$ cat src/rtl/spike_shift_arbiter.sv
// Round-robin arbiter that time-shares one external barrel shifter among NUM_REQ
// requesters: accept, issue one cycle to the shifter, return the registered result.
module spike_shift_arbiter #(
    parameter  int NUM_REQ       = 4,
    parameter  int LEN           = 8,
    parameter  int MAX_SHIFT_MAG = 2,
    localparam int SW            = 2 * MAX_SHIFT_MAG + 1,
    localparam int ID_W          = $clog2(NUM_REQ)
) (
    input  logic                   clk,
    input  logic                   rst,
    input  logic [NUM_REQ-1:0]     req_valid,
    output logic [NUM_REQ-1:0]     req_ready,
    input  logic [NUM_REQ*LEN-1:0] req_data,
    input  logic [NUM_REQ*SW-1:0]  req_shift,
    output logic [LEN-1:0]         sh_ip,
    output logic [SW-1:0]          sh_shift_mag,
    input  logic [LEN-1:0]         sh_op,
    output logic                   rsp_valid,
    input  logic                   rsp_ready,
    output logic [LEN-1:0]         rsp_data,
    output logic [ID_W-1:0]        rsp_id,
    output logic                   rsp_err
);

    typedef enum logic [1:0] {
        IDLE  = 2'd0,
        ISSUE = 2'd1,
        RESP  = 2'd2
    } state_t;

    state_t          state;
    logic [ID_W-1:0] rr_ptr;
    logic [ID_W-1:0] id_reg;
    logic            err_reg;

    logic            grant_any;
    logic [ID_W-1:0] grant_id;
    logic [LEN-1:0]  sel_data;
    logic [SW-1:0]   sel_shift;
    logic            sel_err;
    logic            accept;
    int unsigned     idx;

    // First valid requester at or after rr_ptr, wrapping modulo NUM_REQ.
    always_comb begin
        grant_any = 1'b0;
        grant_id  = '0;
        idx       = 0;
        for (int unsigned off = 0; off < NUM_REQ; off++) begin
            idx = (32'(rr_ptr) + off) % NUM_REQ;
            if (!grant_any && req_valid[ID_W'(idx)]) begin
                grant_any = 1'b1;
                grant_id  = ID_W'(idx);
            end
        end
    end

    always_comb begin
        sel_data  = '0;
        sel_shift = '0;
        for (int unsigned r = 0; r < NUM_REQ; r++) begin
            if (grant_id == ID_W'(r)) begin
                sel_data  = req_data[r*LEN +: LEN];
                sel_shift = req_shift[r*SW +: SW];
            end
        end
    end

    // More than one bit set iff clearing the lowest set bit leaves something.
    assign sel_err = |(sel_shift & (sel_shift - SW'(1)));

    assign accept = (state == IDLE) && grant_any && !rst;

    always_comb begin
        req_ready = '0;
        for (int unsigned r = 0; r < NUM_REQ; r++) begin
            req_ready[r] = accept && (grant_id == ID_W'(r));
        end
    end

    // sh_ip/sh_shift_mag double as the latched operand and shift code: loaded on
    // accept, presented during ISSUE, cleared on leaving ISSUE.
    always_ff @(posedge clk) begin
        if (rst) begin
            state        <= IDLE;
            rr_ptr       <= '0;
            id_reg       <= '0;
            err_reg      <= 1'b0;
            sh_ip        <= '0;
            sh_shift_mag <= '0;
            rsp_valid    <= 1'b0;
            rsp_data     <= '0;
            rsp_id       <= '0;
            rsp_err      <= 1'b0;
        end else begin
            case (state)
                IDLE: begin
                    if (grant_any) begin
                        sh_ip        <= sel_data;
                        sh_shift_mag <= sel_shift;
                        id_reg       <= grant_id;
                        err_reg      <= sel_err;
                        state        <= ISSUE;
                    end
                end
                ISSUE: begin
                    rsp_data     <= sh_op;
                    rsp_id       <= id_reg;
                    rsp_err      <= err_reg;
                    rsp_valid    <= 1'b1;
                    sh_ip        <= '0;
                    sh_shift_mag <= '0;
                    state        <= RESP;
                end
                RESP: begin
                    if (rsp_ready) begin
                        rsp_valid <= 1'b0;
                        rr_ptr    <= (id_reg == ID_W'(NUM_REQ - 1)) ? '0 : id_reg + ID_W'(1);
                        state     <= IDLE;
                    end
                end
                default: state <= IDLE;
            endcase
        end
    end

endmodule

$ cat config.mk
export PLATFORM = ihp-sg13g2
export DESIGN_NAME = spike_shift_arbiter
export DESIGN_NICKNAME = d
export VERILOG_FILES = /design/src/rtl/spike_shift_arbiter.sv
export SDC_FILE = /design/constraint.sdc
export NUM_CORES = 1
export LEC_CHECK = 0
export ABC_AREA = 0
export ABC_CLOCK_PERIOD_IN_PS = 2700
export BUFFER_PORTS_ARGS = -buffer_cell sg13g2_buf_1
export CORE_MARGIN = 18
export CORE_UTILIZATION = 40
export CTS_BUF_LIST = sg13g2_buf_4 sg13g2_buf_8 sg13g2_buf_16
export DETAILED_ROUTE_END_ITERATION = 7
export PLACE_DENSITY = 0.81
export SKIP_LAST_GASP = 1
export SYNTH_ARGS = -nofsm -noshare
export SYNTH_HDL_FRONTEND = slang
export SYNTH_SLANG_ARGS = --single-unit
$ cat constraint.sdc
create_clock -name clk -period 2.7 [get_ports clk]
set_input_delay 0.81 -clock clk [delete_from_list [all_inputs] [get_ports clk]]
set_output_delay 0.81 -clock clk [all_outputs]
set_load 0.005 [all_outputs]
### Word level (Yosys, flattened, before mapping)

Index checks and enable logic that the tools add are counted.
W data, S select, Z words.

* flip-flop bits (word level): 32
* latch bits: 0
* bits in writable memories: 0
* memory bits (read-only): 0
* bits of input ports: 67
* output and inout port bits: 29
* logic and storage cells: 85
* memories kept: 0

* add/sub/neg operators: 5
* multipliers: 0
* div/mod/pow operators: 0
* $lt $le $gt $ge: 4
* equality and inequality tests: 8
* shift-type cells: 0
* multiplexer cells: 34
* bitwise operators: 1
* reduce and logical (&&, ||, !) cells: 23

Operators by type and width (number)
* $mux W8: 5
* $mux W5: 5
* $pmux W8 S2: 1
* $mux W2: 7
* $lt A2 B3 Y1 const B: 4
* $pmux W5 S2: 1
* $reduce_and A2 Y1: 5
* $logic_and A1 B1 Y1: 9
* $mux W1: 9
* $bmux W1 S2: 4
* $eq A2 B2 Y1 const B: 4
* $pmux W2 S3: 1
* $and A5 B5 Y5: 1
* $reduce_or A5 Y1: 1
* $sub A5 B1 Y5 const B: 1
* $add A2 B1 Y2 const B: 2
* $add A2 B2 Y2 const B: 2
* $eq A2 B1 Y1 const B: 2
* $logic_not A1 Y1: 4
* $logic_not A2 Y1: 2
* $ne A2 B2 Y1 const B: 2
* $reduce_bool A2 Y1: 2
* $pmux W1 S2: 1

### Depth between registers and ports, before layout

Gate-level depths: netlist (run 1).

* depth after elaboration: 20
* depth in mapped cells: 8
* gate-level depth less buffers: 7

### Worst setup path after synthesis (run 1)

OpenSTA, ideal clock, no wires.

* path type: input to output
* from: input req_valid[3]
* to: output req_ready[3]
* data arrival time: 1.689 ns
* data required time: 1.890 ns
* path slack: 0.201 ns
* stages on the path: 7
* path buffers: 2
* path through: nand2b_1 > nand3_1 > a22oi_1 > buf_1 > buf_1 > nand2_1 > nor3_1

* cells in the longest elaborated chain, start to end: 15
* elaborated cells between the ends (all ways): 26
* those cells by class: eq/ne: 1; mux: 16; reduce/logical: 9

RTL lines
* from (decl): line 12 `input logic [NUM_REQ-1:0] req_valid,`
* $bmux W1 S2: line 52 `if (!grant_any && req_valid[ID_W'(idx)]) begin`
* $mux W1 (not written as such): line 52
* $mux W1: line 52
* $logic_not A1 Y1: line 52
* $logic_and A1 B1 Y1: line 52
* $mux W1: line 52
* $logic_not A1 Y1: line 52
* $logic_and A1 B1 Y1: line 52
* $mux W1: line 52
* $logic_not A1 Y1: line 52
* $logic_and A1 B1 Y1: line 52
* $mux W1: line 52
* $logic_and A1 B1 Y1 (2 in a row): line 73 `assign accept = (state == IDLE) && grant_any && !rst;`
* $logic_and A1 B1 Y1 *: line 78 `req_ready[r] = accept && (grant_id == ID_W'(r));`
* to (decl): line 13 `output logic [NUM_REQ-1:0] req_ready,`

Mark *: on every way between the ends. The rest lies on a longest branch, timed or not. The select of a mux whose other input is x is not followed.

### Worst setup path after layout (run 1)

* from: input req_valid[2]
* to: output req_ready[0]

Same word-level chain as after synthesis.

==> results.sh, run 1 <==
export IMPL_status="finished clean"
export IMPL_synth_top_area_share_pct=48.8
export IMPL_leakage_nw=232
export IMPL_dpl_instance_area_sq_um=4150
export IMPL_grt_usage_pct=7.14
export IMPL_cp_start_kind="primary input"
export IMPL_wl_um=7880
export IMPL_grt_pass1_vias=1825
export IMPL_drc=0
export IMPL_worstMarginPinSlew_ns=0.302
export IMPL_taps=0
export IMPL_drt_iter0_markers=82
export IMPL_postLayoutCellArea_sq_um=4290
export IMPL_io_pins=96
export IMPL_cpPeakStageDelay_ns=0.29
export IMPL_final_cell_count_no_fill=318
export IMPL_synth_largest_area_cell="dfrbpq_1"
export IMPL_peakVddDrop_mv=1.89
export IMPL_rsz0062_at_grt="no"
export IMPL_setup_violations=0
export IMPL_maxCapViolCount=0
export IMPL_ctsLongestPathBuffers=2
export IMPL_fill_cells=460
export IMPL_ys_seq_area_share_pct=48.8
export IMPL_antenna_found_initial=0
export IMPL_hold_buffers=0
export IMPL_clk_pin_slew_ns=0.04
export IMPL_post_dp_hpwl_um=6880
export IMPL_period_needed_ns=2.56
export IMPL_top_regs="rsp_data: 8 flops, sh_ip: 8 flops, sh_shift_mag: 5 flops"
export IMPL_finalCritPeriodShare_pct=94.9
export IMPL_synthDistinctLibCells=24
export IMPL_dp_slack_ns=0.0979
export IMPL_avgSynthCellArea_sq_um=18.0
export IMPL_cts_sinks=32
export IMPL_drv_fanout=0
export IMPL_total_power_mw=1.11
export IMPL_clk_insertion_delay_late_ns=0.22
export IMPL_maxSlewViolCount=0
export IMPL_portBuffers=95
export IMPL_finClkSkew_ns=0.00319
export IMPL_insertedDiodeCount=0
export IMPL_gp_congestion=0.618
export IMPL_crit_arrival_ns=1.75
export IMPL_cts_setup_buffers=0
export IMPL_crit_fanout=6
export IMPL_grt_overflow_total=0
export IMPL_fin_nets=387
export IMPL_slew_headroom_pct=88.0
export IMPL_critPathRequiredTime_ns=1.89
export IMPL_rows=23
export IMPL_ant_nets=0
export IMPL_endpoint_kind="output port"
export IMPL_vias=1691
export IMPL_power_density_nw_per_um2=260
export IMPL_syn_to_final_growth_pct=33.4
export IMPL_dr_pass1_iters=4
export IMPL_root_buffer="buf_4"
export IMPL_syn_inst=179
export IMPL_htree_num_levels=3
export IMPL_cts_buffers=9
export IMPL_synth_seq_cells=32
export IMPL_post_cts_resize_count=0
export IMPL_multi_input_area_sq_um=1470
export IMPL_regArea_sq_um=1570
export IMPL_vias_per_cell=5.32
export IMPL_tritoncts="built"
export IMPL_fmax_ghz=0.390
export IMPL_synth_ff_type="dfrbpq_1"
export IMPL_routedWlPerCell_um=24.8
export IMPL_holdWs_ns=0.298
export IMPL_tns_ns=0
export IMPL_final_common_cell="buf_1"
export IMPL_final_cell_mix="107 x buf_1, 32 x dfrbpq_1, 32 x tiehi"
export IMPL_coreArea_sq_um=7760
export IMPL_finalHoldViolCount=0
export IMPL_fp_dieH_um=126
export IMPL_path_cells="buf_1 -> nor4_1 -> or3_1 -> nor2_2 -> nor2b_1 -> nor2b_1 -> buf_1"
export IMPL_final_util_pct=55.2
export IMPL_cp_slowest_cell="nor4_1"
export IMPL_yosys_warnings=1
export IMPL_grt_pass1_wl_um=12200
export IMPL_placed_cells=309
export IMPL_hp_class="reg -> reg"
export IMPL_synthTopCellsByArea="dfrbpq_1 49%, mux4_1 15%, nand2_1 6.6%, a21oi_1 5.4%, a22oi_1 5.1%"
export IMPL_layout_setup_ws_ns=0.136
export IMPL_mappedNetlistArea_sq_um=3210
export IMPL_die_width_um=126
export IMPL_start_util_pct=41.4
export IMPL_critPathKind="in -> out"
export IMPL_drive_above_1_share_pct=3.77
export IMPL_die_area_sq_um=15800
export IMPL_grt_max_degree=9
==> layout make-up <==
class                           instances  share of cell area, %
Timing Repair Buffer                  109                   18.5
Clock buffer                            9                   3.05
Multi-Input combinational cell        119                   34.3
Sequential cell                        32                   36.6
Inverter                               17                   2.16
Tie cell                               32                   5.42
==> path summary, 6_finish.rpt <==
path | from | end | slack, ns | cells after the start
setup / recovery | req_valid[2] | req_ready[0] | 0.14 | 7
hold / removal | rsp_err | rsp_err | 0.30 | 2
setup reg to reg | rr_ptr[0] | err_reg | 0.89 | 9
hold reg to reg | rsp_err | rsp_err | 0.30 | 2
==> critical path, delay by kind of cell <==
family,cells,cell delay (ns)
buffers and inverters,2,0.18
AND/OR/NAND/NOR,5,0.75
==> per-layer routing <==
| layer | global-route usage [%] | wire, um |
|---|---|---|
| Metal2 | 19.1 | 4220 |
| Metal3 | 10.6 | 3500 |
| Metal4 | 0 | 152 |
| Metal5 | 0 | 0 |
==> Yosys cell counts (2+ instances only) <==
cell type / instances
dfrbpq_1: 32
nand2_1: 29
a21oi_1: 19
inv_1: 17
a22oi_1: 15
mux4_1: 13
nor2_1: 10
buf_1: 8
nand2b_1: 5
nand3b_1: 4
nor2b_1: 4
nor3_1: 4
nand3_1: 3
o21ai_1: 3
a221oi_1: 2
and2_1: 2
or4_1: 2
==> cells by family (layout without fill, tap and decap cells) <==
kind of cell / after synthesis / count (layout) / share of synthesized area (%)
other: 1 / 32 / 0.226
xor gates and xnor gates: 1 / 1 / 0.452
muxes: 13 / 13 / 15.4
and+or+nand+nor: 65 / 65 / 17.1
buffers and inverters: 27 / 135 / 5.42
AOI/OAI and AO/OA: 40 / 40 / 12.6
DFF: 32 / 32 / 48.8
==> report_power, final <==
group / switching, mW / internal [mW] / total (mW)
registers: 0.0158 / 0.693 / 0.709
clock network: 0.106 / 0.121 / 0.228
logic: 0.0898 / 0.0867 / 0.177
No activity file was read; power rests on OpenSTA's default activity.
==> inputs of run 2 (changes only) <==
--- a/config.mk
+++ b/config.mk
@@ -8,11 +8,12 @@
 export ABC_AREA = 0
 export ABC_CLOCK_PERIOD_IN_PS = 2700
 export BUFFER_PORTS_ARGS = -buffer_cell sg13g2_buf_1
+export CAP_MARGIN = 20
 export CORE_MARGIN = 18
 export CORE_UTILIZATION = 40
 export CTS_BUF_LIST = sg13g2_buf_4 sg13g2_buf_8 sg13g2_buf_16
 export DETAILED_ROUTE_END_ITERATION = 7
-export PLACE_DENSITY = 0.81
+export PLACE_DENSITY = 0.7
 export SKIP_LAST_GASP = 1
 export SYNTH_ARGS = -nofsm -noshare
 export SYNTH_HDL_FRONTEND = slang
==> run 2 against run 1 <==
Compared with the run above: die area unchanged; final cell count did not move; sequential power barely moved; clock-buffer cell count unchanged; worst hold slack worse by 0.0019 ns; combinational power about the same; clock power about the same; critical path type unchanged; sequential cell count unchanged; largest power group unchanged; sequential share of layout area about the same; non-clock buffer count unchanged; via count is 3.3% lower; critical path depth stayed put.
==> results.sh, run 2 (synthesis gave the netlist of run 1 again) <==
export IMPL_die_width_um=126
export IMPL_wl_um=7400
export IMPL_period_needed_ns=2.62
export IMPL_power_density_nw_per_um2=259
export IMPL_start_util_pct=41.4
export IMPL_clk_insertion_delay_late_ns=0.22
export IMPL_finClkSkew_ns=0.00450
export IMPL_peakVddDrop_mv=2.30
export IMPL_htree_num_levels=3
export IMPL_leakage_nw=234
export IMPL_regArea_sq_um=1570
export IMPL_insertedDiodeCount=0
export IMPL_endpoint_kind="output port"
export IMPL_taps=0
export IMPL_drv_fanout=0
export IMPL_grt_pass1_wl_um=11500
export IMPL_dp_slack_ns=0.0820
export IMPL_io_pins=96
export IMPL_tritoncts="built"
export IMPL_antenna_found_initial=0
export IMPL_cp_start_kind="primary input"
export IMPL_portBuffers=95
export IMPL_setup_violations=0
export IMPL_fin_nets=387
export IMPL_routedWlPerCell_um=23.3
export IMPL_gp_congestion=0.575
export IMPL_cts_setup_buffers=0
export IMPL_crit_arrival_ns=1.81
export IMPL_cts_sinks=32
export IMPL_worstMarginPinSlew_ns=0.322
export IMPL_post_dp_hpwl_um=6480
export IMPL_grt_usage_pct=6.70
export IMPL_cp_top_family="simple AND/OR/NAND/NOR gates"
export IMPL_maxCapViolCount=0
export IMPL_ctsLongestPathBuffers=2
export IMPL_critPathRequiredTime_ns=1.89
export IMPL_root_buffer="buf_4"
export IMPL_multi_input_area_sq_um=1460
export IMPL_vias_per_cell=5.14
export IMPL_final_common_cell="buf_1"
export IMPL_die_area_sq_um=15800
export IMPL_hp_class="reg -> reg"
export IMPL_hold_buffers=0
export IMPL_drc=0
export IMPL_slew_headroom_pct=87.2
export IMPL_fill_cells=441
export IMPL_r2r_start="rr_ptr[0]"
export IMPL_rsz0062_at_grt="no"
export IMPL_syn_to_final_growth_pct=33.4
export IMPL_rows=23
export IMPL_crit_fanout=5
export IMPL_dr_pass1_iters=4
export IMPL_maxSlewViolCount=0
export IMPL_coreArea_sq_um=7760
export IMPL_postLayoutCellArea_sq_um=4290
export IMPL_tns_ns=0
export IMPL_worst_path_buf_inv=2
export IMPL_clk_pin_slew_ns=0.04
export IMPL_fp_dieH_um=126
export IMPL_finalHoldViolCount=0
export IMPL_drt_iter0_markers=75
export IMPL_post_cts_resize_count=0
export IMPL_cts_buffers=9
export IMPL_path_cells="buf_1 -> nor4_1 -> or3_1 -> nor2_1 -> nor2b_1 -> nor2b_1 -> buf_1"
export IMPL_grt_pass1_vias=1760
export IMPL_layout_setup_ws_ns=0.0802
export IMPL_ant_nets=0
export IMPL_grt_max_degree=9
export IMPL_fmax_ghz=0.382
export IMPL_critPathKind="in -> out"
export IMPL_status="finished clean"
export IMPL_hp_start="rsp_data[7]"
export IMPL_final_cell_mix="107 x buf_1, 32 x dfrbpq_1, 32 x tiehi"
export IMPL_crit_path_start="req_valid[2]"
export IMPL_cp_slowest_cell="nor4_1"
export IMPL_cpPeakStageDelay_ns=0.31
export IMPL_dpl_instance_area_sq_um=4160
export IMPL_top_regs="rsp_data: 8 flops, sh_ip: 8 flops, sh_shift_mag: 5 flops"
export IMPL_drive_above_1_share_pct=3.46
export IMPL_vias=1636
export IMPL_finalCritPeriodShare_pct=97.0
export IMPL_grt_overflow_total=0
-- run 2: final cells by class --
cell class,count,share of cell area (%)
multi-input combinational,119,34.2
tie,32,5.42
sequential,32,36.6
inverter,17,2.16
clock buffer,9,3.05
timing repair buffer,109,18.7
-- run 2: routing by layer --
layer   vias up  GRT usage [%]  wire length [um]
Metal1      918              -                 -
Metal2      692           16.8              3790
Metal3       26           10.8              3460
Metal4        0              0               152
Metal5        -              0                 0
-- run 2: power breakdown --
group	total [mW]	internal (mW)	switching, mW
clock network	0.229	0.122	0.107
registers	0.708	0.693	0.0148
logic	0.174	0.0868	0.0869
-- run 2: worst paths after layout --
| check | end | slack (ns) | cells after the start |
|---|---|---|---|
| max | req_ready[0] | 0.08 | 7 |
| min | rsp_data[7] | 0.30 | 2 |
| max reg2reg | err_reg | 0.91 | 9 |
| min reg2reg | rsp_data[7] | 0.30 | 2 |
-- run 2: tightest hold or removal path: stages (launching register included) --
cell and delay [ns]:
dfrbpq_1 0.18, nand2_1 0.03, a21oi_1 0.05
-- run 2: through the flow --
step	power, mW	std cells	util, %	hold slack (ns)
floorplan	0.820	210	-	0.274
global placement	0.884	309	53.6	0.284
detailed placement	0.889	309	53.6	0.290
CTS	1.12	318	55.2	0.300
global route	1.16	318	55.2	0.316
finish	1.11	318	55.2	0.296
==> inputs of run 3 (changes only) <==
--- a/config.mk
+++ b/config.mk
@@ -7,13 +7,12 @@
 export LEC_CHECK = 0
 export ABC_AREA = 0
 export ABC_CLOCK_PERIOD_IN_PS = 2700
-export BUFFER_PORTS_ARGS = -buffer_cell sg13g2_buf_1
 export CAP_MARGIN = 20
 export CORE_MARGIN = 18
 export CORE_UTILIZATION = 40
 export CTS_BUF_LIST = sg13g2_buf_4 sg13g2_buf_8 sg13g2_buf_16
 export DETAILED_ROUTE_END_ITERATION = 7
-export PLACE_DENSITY = 0.7
+export DONT_BUFFER_PORTS = 1
 export SKIP_LAST_GASP = 1
 export SYNTH_ARGS = -nofsm -noshare
 export SYNTH_HDL_FRONTEND = slang
==> run 3 against run 2 <==
Compared with the run above: fmax grew 6.6%; register-to-register slack lost 0.09 ns; clock skew grew 0.0016 ns; largest power group unchanged; highest routed layer unchanged.
==> results.sh, run 3 (synthesis gave the netlist of run 1 again) <==
export IMPL_io_pins=96
export IMPL_critPathRequiredTime_ns=1.89
export IMPL_taps=0
export IMPL_dr_pass1_iters=4
export IMPL_finClkSkew_ns=0.00615
export IMPL_vias_per_cell=6.02
export IMPL_portBuffers=0
export IMPL_r2r_setup_slack_ns=0.82
export IMPL_finalCritPeriodShare_pct=91.0
export IMPL_drv_fanout=0
export IMPL_htree_num_levels=3
export IMPL_cts_buffers=9
export IMPL_crit_fanout=5
export IMPL_vias=1313
export IMPL_hp_class="reg -> reg"
export IMPL_maxSlewViolCount=0
export IMPL_r2r_start="rr_ptr[1]"
export IMPL_wl_metal4_um=21
export IMPL_post_cts_resize_count=0
export IMPL_tns_ns=0
export IMPL_cts_sinks=32
export IMPL_start_util_pct=41.4
export IMPL_die_width_um=126
export IMPL_clk_insertion_delay_late_ns=0.22
export IMPL_fill_cells=475
export IMPL_endpoint_kind="output port"
export IMPL_period_needed_ns=2.46
export IMPL_wl_um=6660
export IMPL_gp_congestion=0.608
export IMPL_fp_dieH_um=126
export IMPL_crit_arrival_ns=1.65
export IMPL_grt_max_degree=21
export IMPL_insertedDiodeCount=0
export IMPL_hold_end="rsp_err"
export IMPL_regArea_sq_um=1570
export IMPL_grt_usage_pct=5.99
export IMPL_final_cell_mix="32 x dfrbpq_1, 32 x tiehi, 29 x nand2_1"
export IMPL_r2r_end="err_reg"
export IMPL_tritoncts="built"
export IMPL_power_density_nw_per_um2=300
export IMPL_fin_nets=287
export IMPL_total_power_mw=1.07
export IMPL_dpl_instance_area_sq_um=3420
export IMPL_metal3WireLength_um=3410
export IMPL_top_regs="rsp_data: 8 flops, sh_ip: 8 flops, sh_shift_mag: 5 flops"
export IMPL_die_area_sq_um=15800
export IMPL_cts_setup_buffers=0
export IMPL_setup_violations=0
export IMPL_coreArea_sq_um=7760
export IMPL_min_delay_path_depth=2
export IMPL_postLayoutCellArea_sq_um=3550
export IMPL_drive_above_1_share_pct=4.13
export IMPL_final_util_pct=45.8
export IMPL_grt_pass1_vias=1362
export IMPL_clk_pin_slew_ns=0.03
export IMPL_ctsLongestPathBuffers=2
export IMPL_rsz0062_at_grt="no"
export IMPL_finalHoldViolCount=0
export IMPL_ff2ff_path_depth=8
export IMPL_fmax_ghz=0.407
export IMPL_wl_metal2_um=3230
export IMPL_post_dp_hpwl_um=5530
export IMPL_routedWlPerCell_um=30.6
export IMPL_peakVddDrop_mv=2.11
export IMPL_drt_iter0_markers=59
export IMPL_rows=23
export IMPL_critPathKind="in -> out"
export IMPL_slew_headroom_pct=84.6
export IMPL_ant_nets=0
export IMPL_worstMarginPinSlew_ns=0.385
export IMPL_syn_to_final_growth_pct=10.6
export IMPL_drc=0
export IMPL_grt_pass1_wl_um=9770
export IMPL_leakage_nw=273
export IMPL_maxCapViolCount=0
export IMPL_hp_start="err_reg"
export IMPL_root_buffer="buf_4"
export IMPL_grt_overflow_total=0
export IMPL_hold_buffers=0
export IMPL_status="finished clean"
export IMPL_antenna_found_initial=0
export IMPL_multi_input_area_sq_um=1460
export IMPL_cp_start_kind="primary input"
## run 3: cell types whose count changed in the layout (fill, tap and decap cells not counted), sizes merged
cell	change
buf	-100
## run 3: layout make-up
type | instances | area share, %
clock buffers | 9 | 3.68
inverters | 17 | 2.60
flip-flops and latches | 32 | 44.1
repair buffers | 9 | 1.84
multi-input cells | 119 | 41.2
tie cells | 32 | 6.54
## run 3: per-layer routing
layer,global-route usage (%),vias to the layer above,share of wire (%)
Metal1,-,723,-
Metal2,13.9,584,48
Metal3,10.5,6,51
Metal4,0,0,0.32
Metal5,0,-,0
## run 3: stage by stage
stage | hold WS (ns) | setup WS (ns) | instances
after global placement | 0.284 | 0.235 | 209
after detailed placement | 0.289 | 0.226 | 209
after CTS | 0.299 | 0.259 | 218
after floorplan | 0.274 | 0.201 | 210
after global routing | 0.321 | 0.159 | 218
final | 0.297 | 0.242 | 218
## run 3: worst max-delay path by stage
stage / slack [ns] / end / start
finish: 0.24 / req_ready[2] / req_valid[3]
global route: 0.16 / req_ready[2] / req_valid[3]
detailed placement: 0.23 / sh_ip[1] / req_valid[2]
CTS: 0.26 / req_ready[2] / req_valid[3]
floorplan: 0.20 / req_ready[3] / req_valid[3]
global placement: 0.24 / sh_ip[1] / req_valid[2]
## run 3: worst max-delay path, cell delays in order
cell     delay [ns]
nor4_1         0.30
or3_1          0.21
nor2_1         0.12
nor2b_1        0.11
and2_1         0.11
## run 3: power breakdown
| group | internal [mW] | switching, mW |
|---|---|---|
| sequential | 0.693 | 0.0205 |
| combinational | 0.0614 | 0.0637 |
| clock | 0.122 | 0.107 |
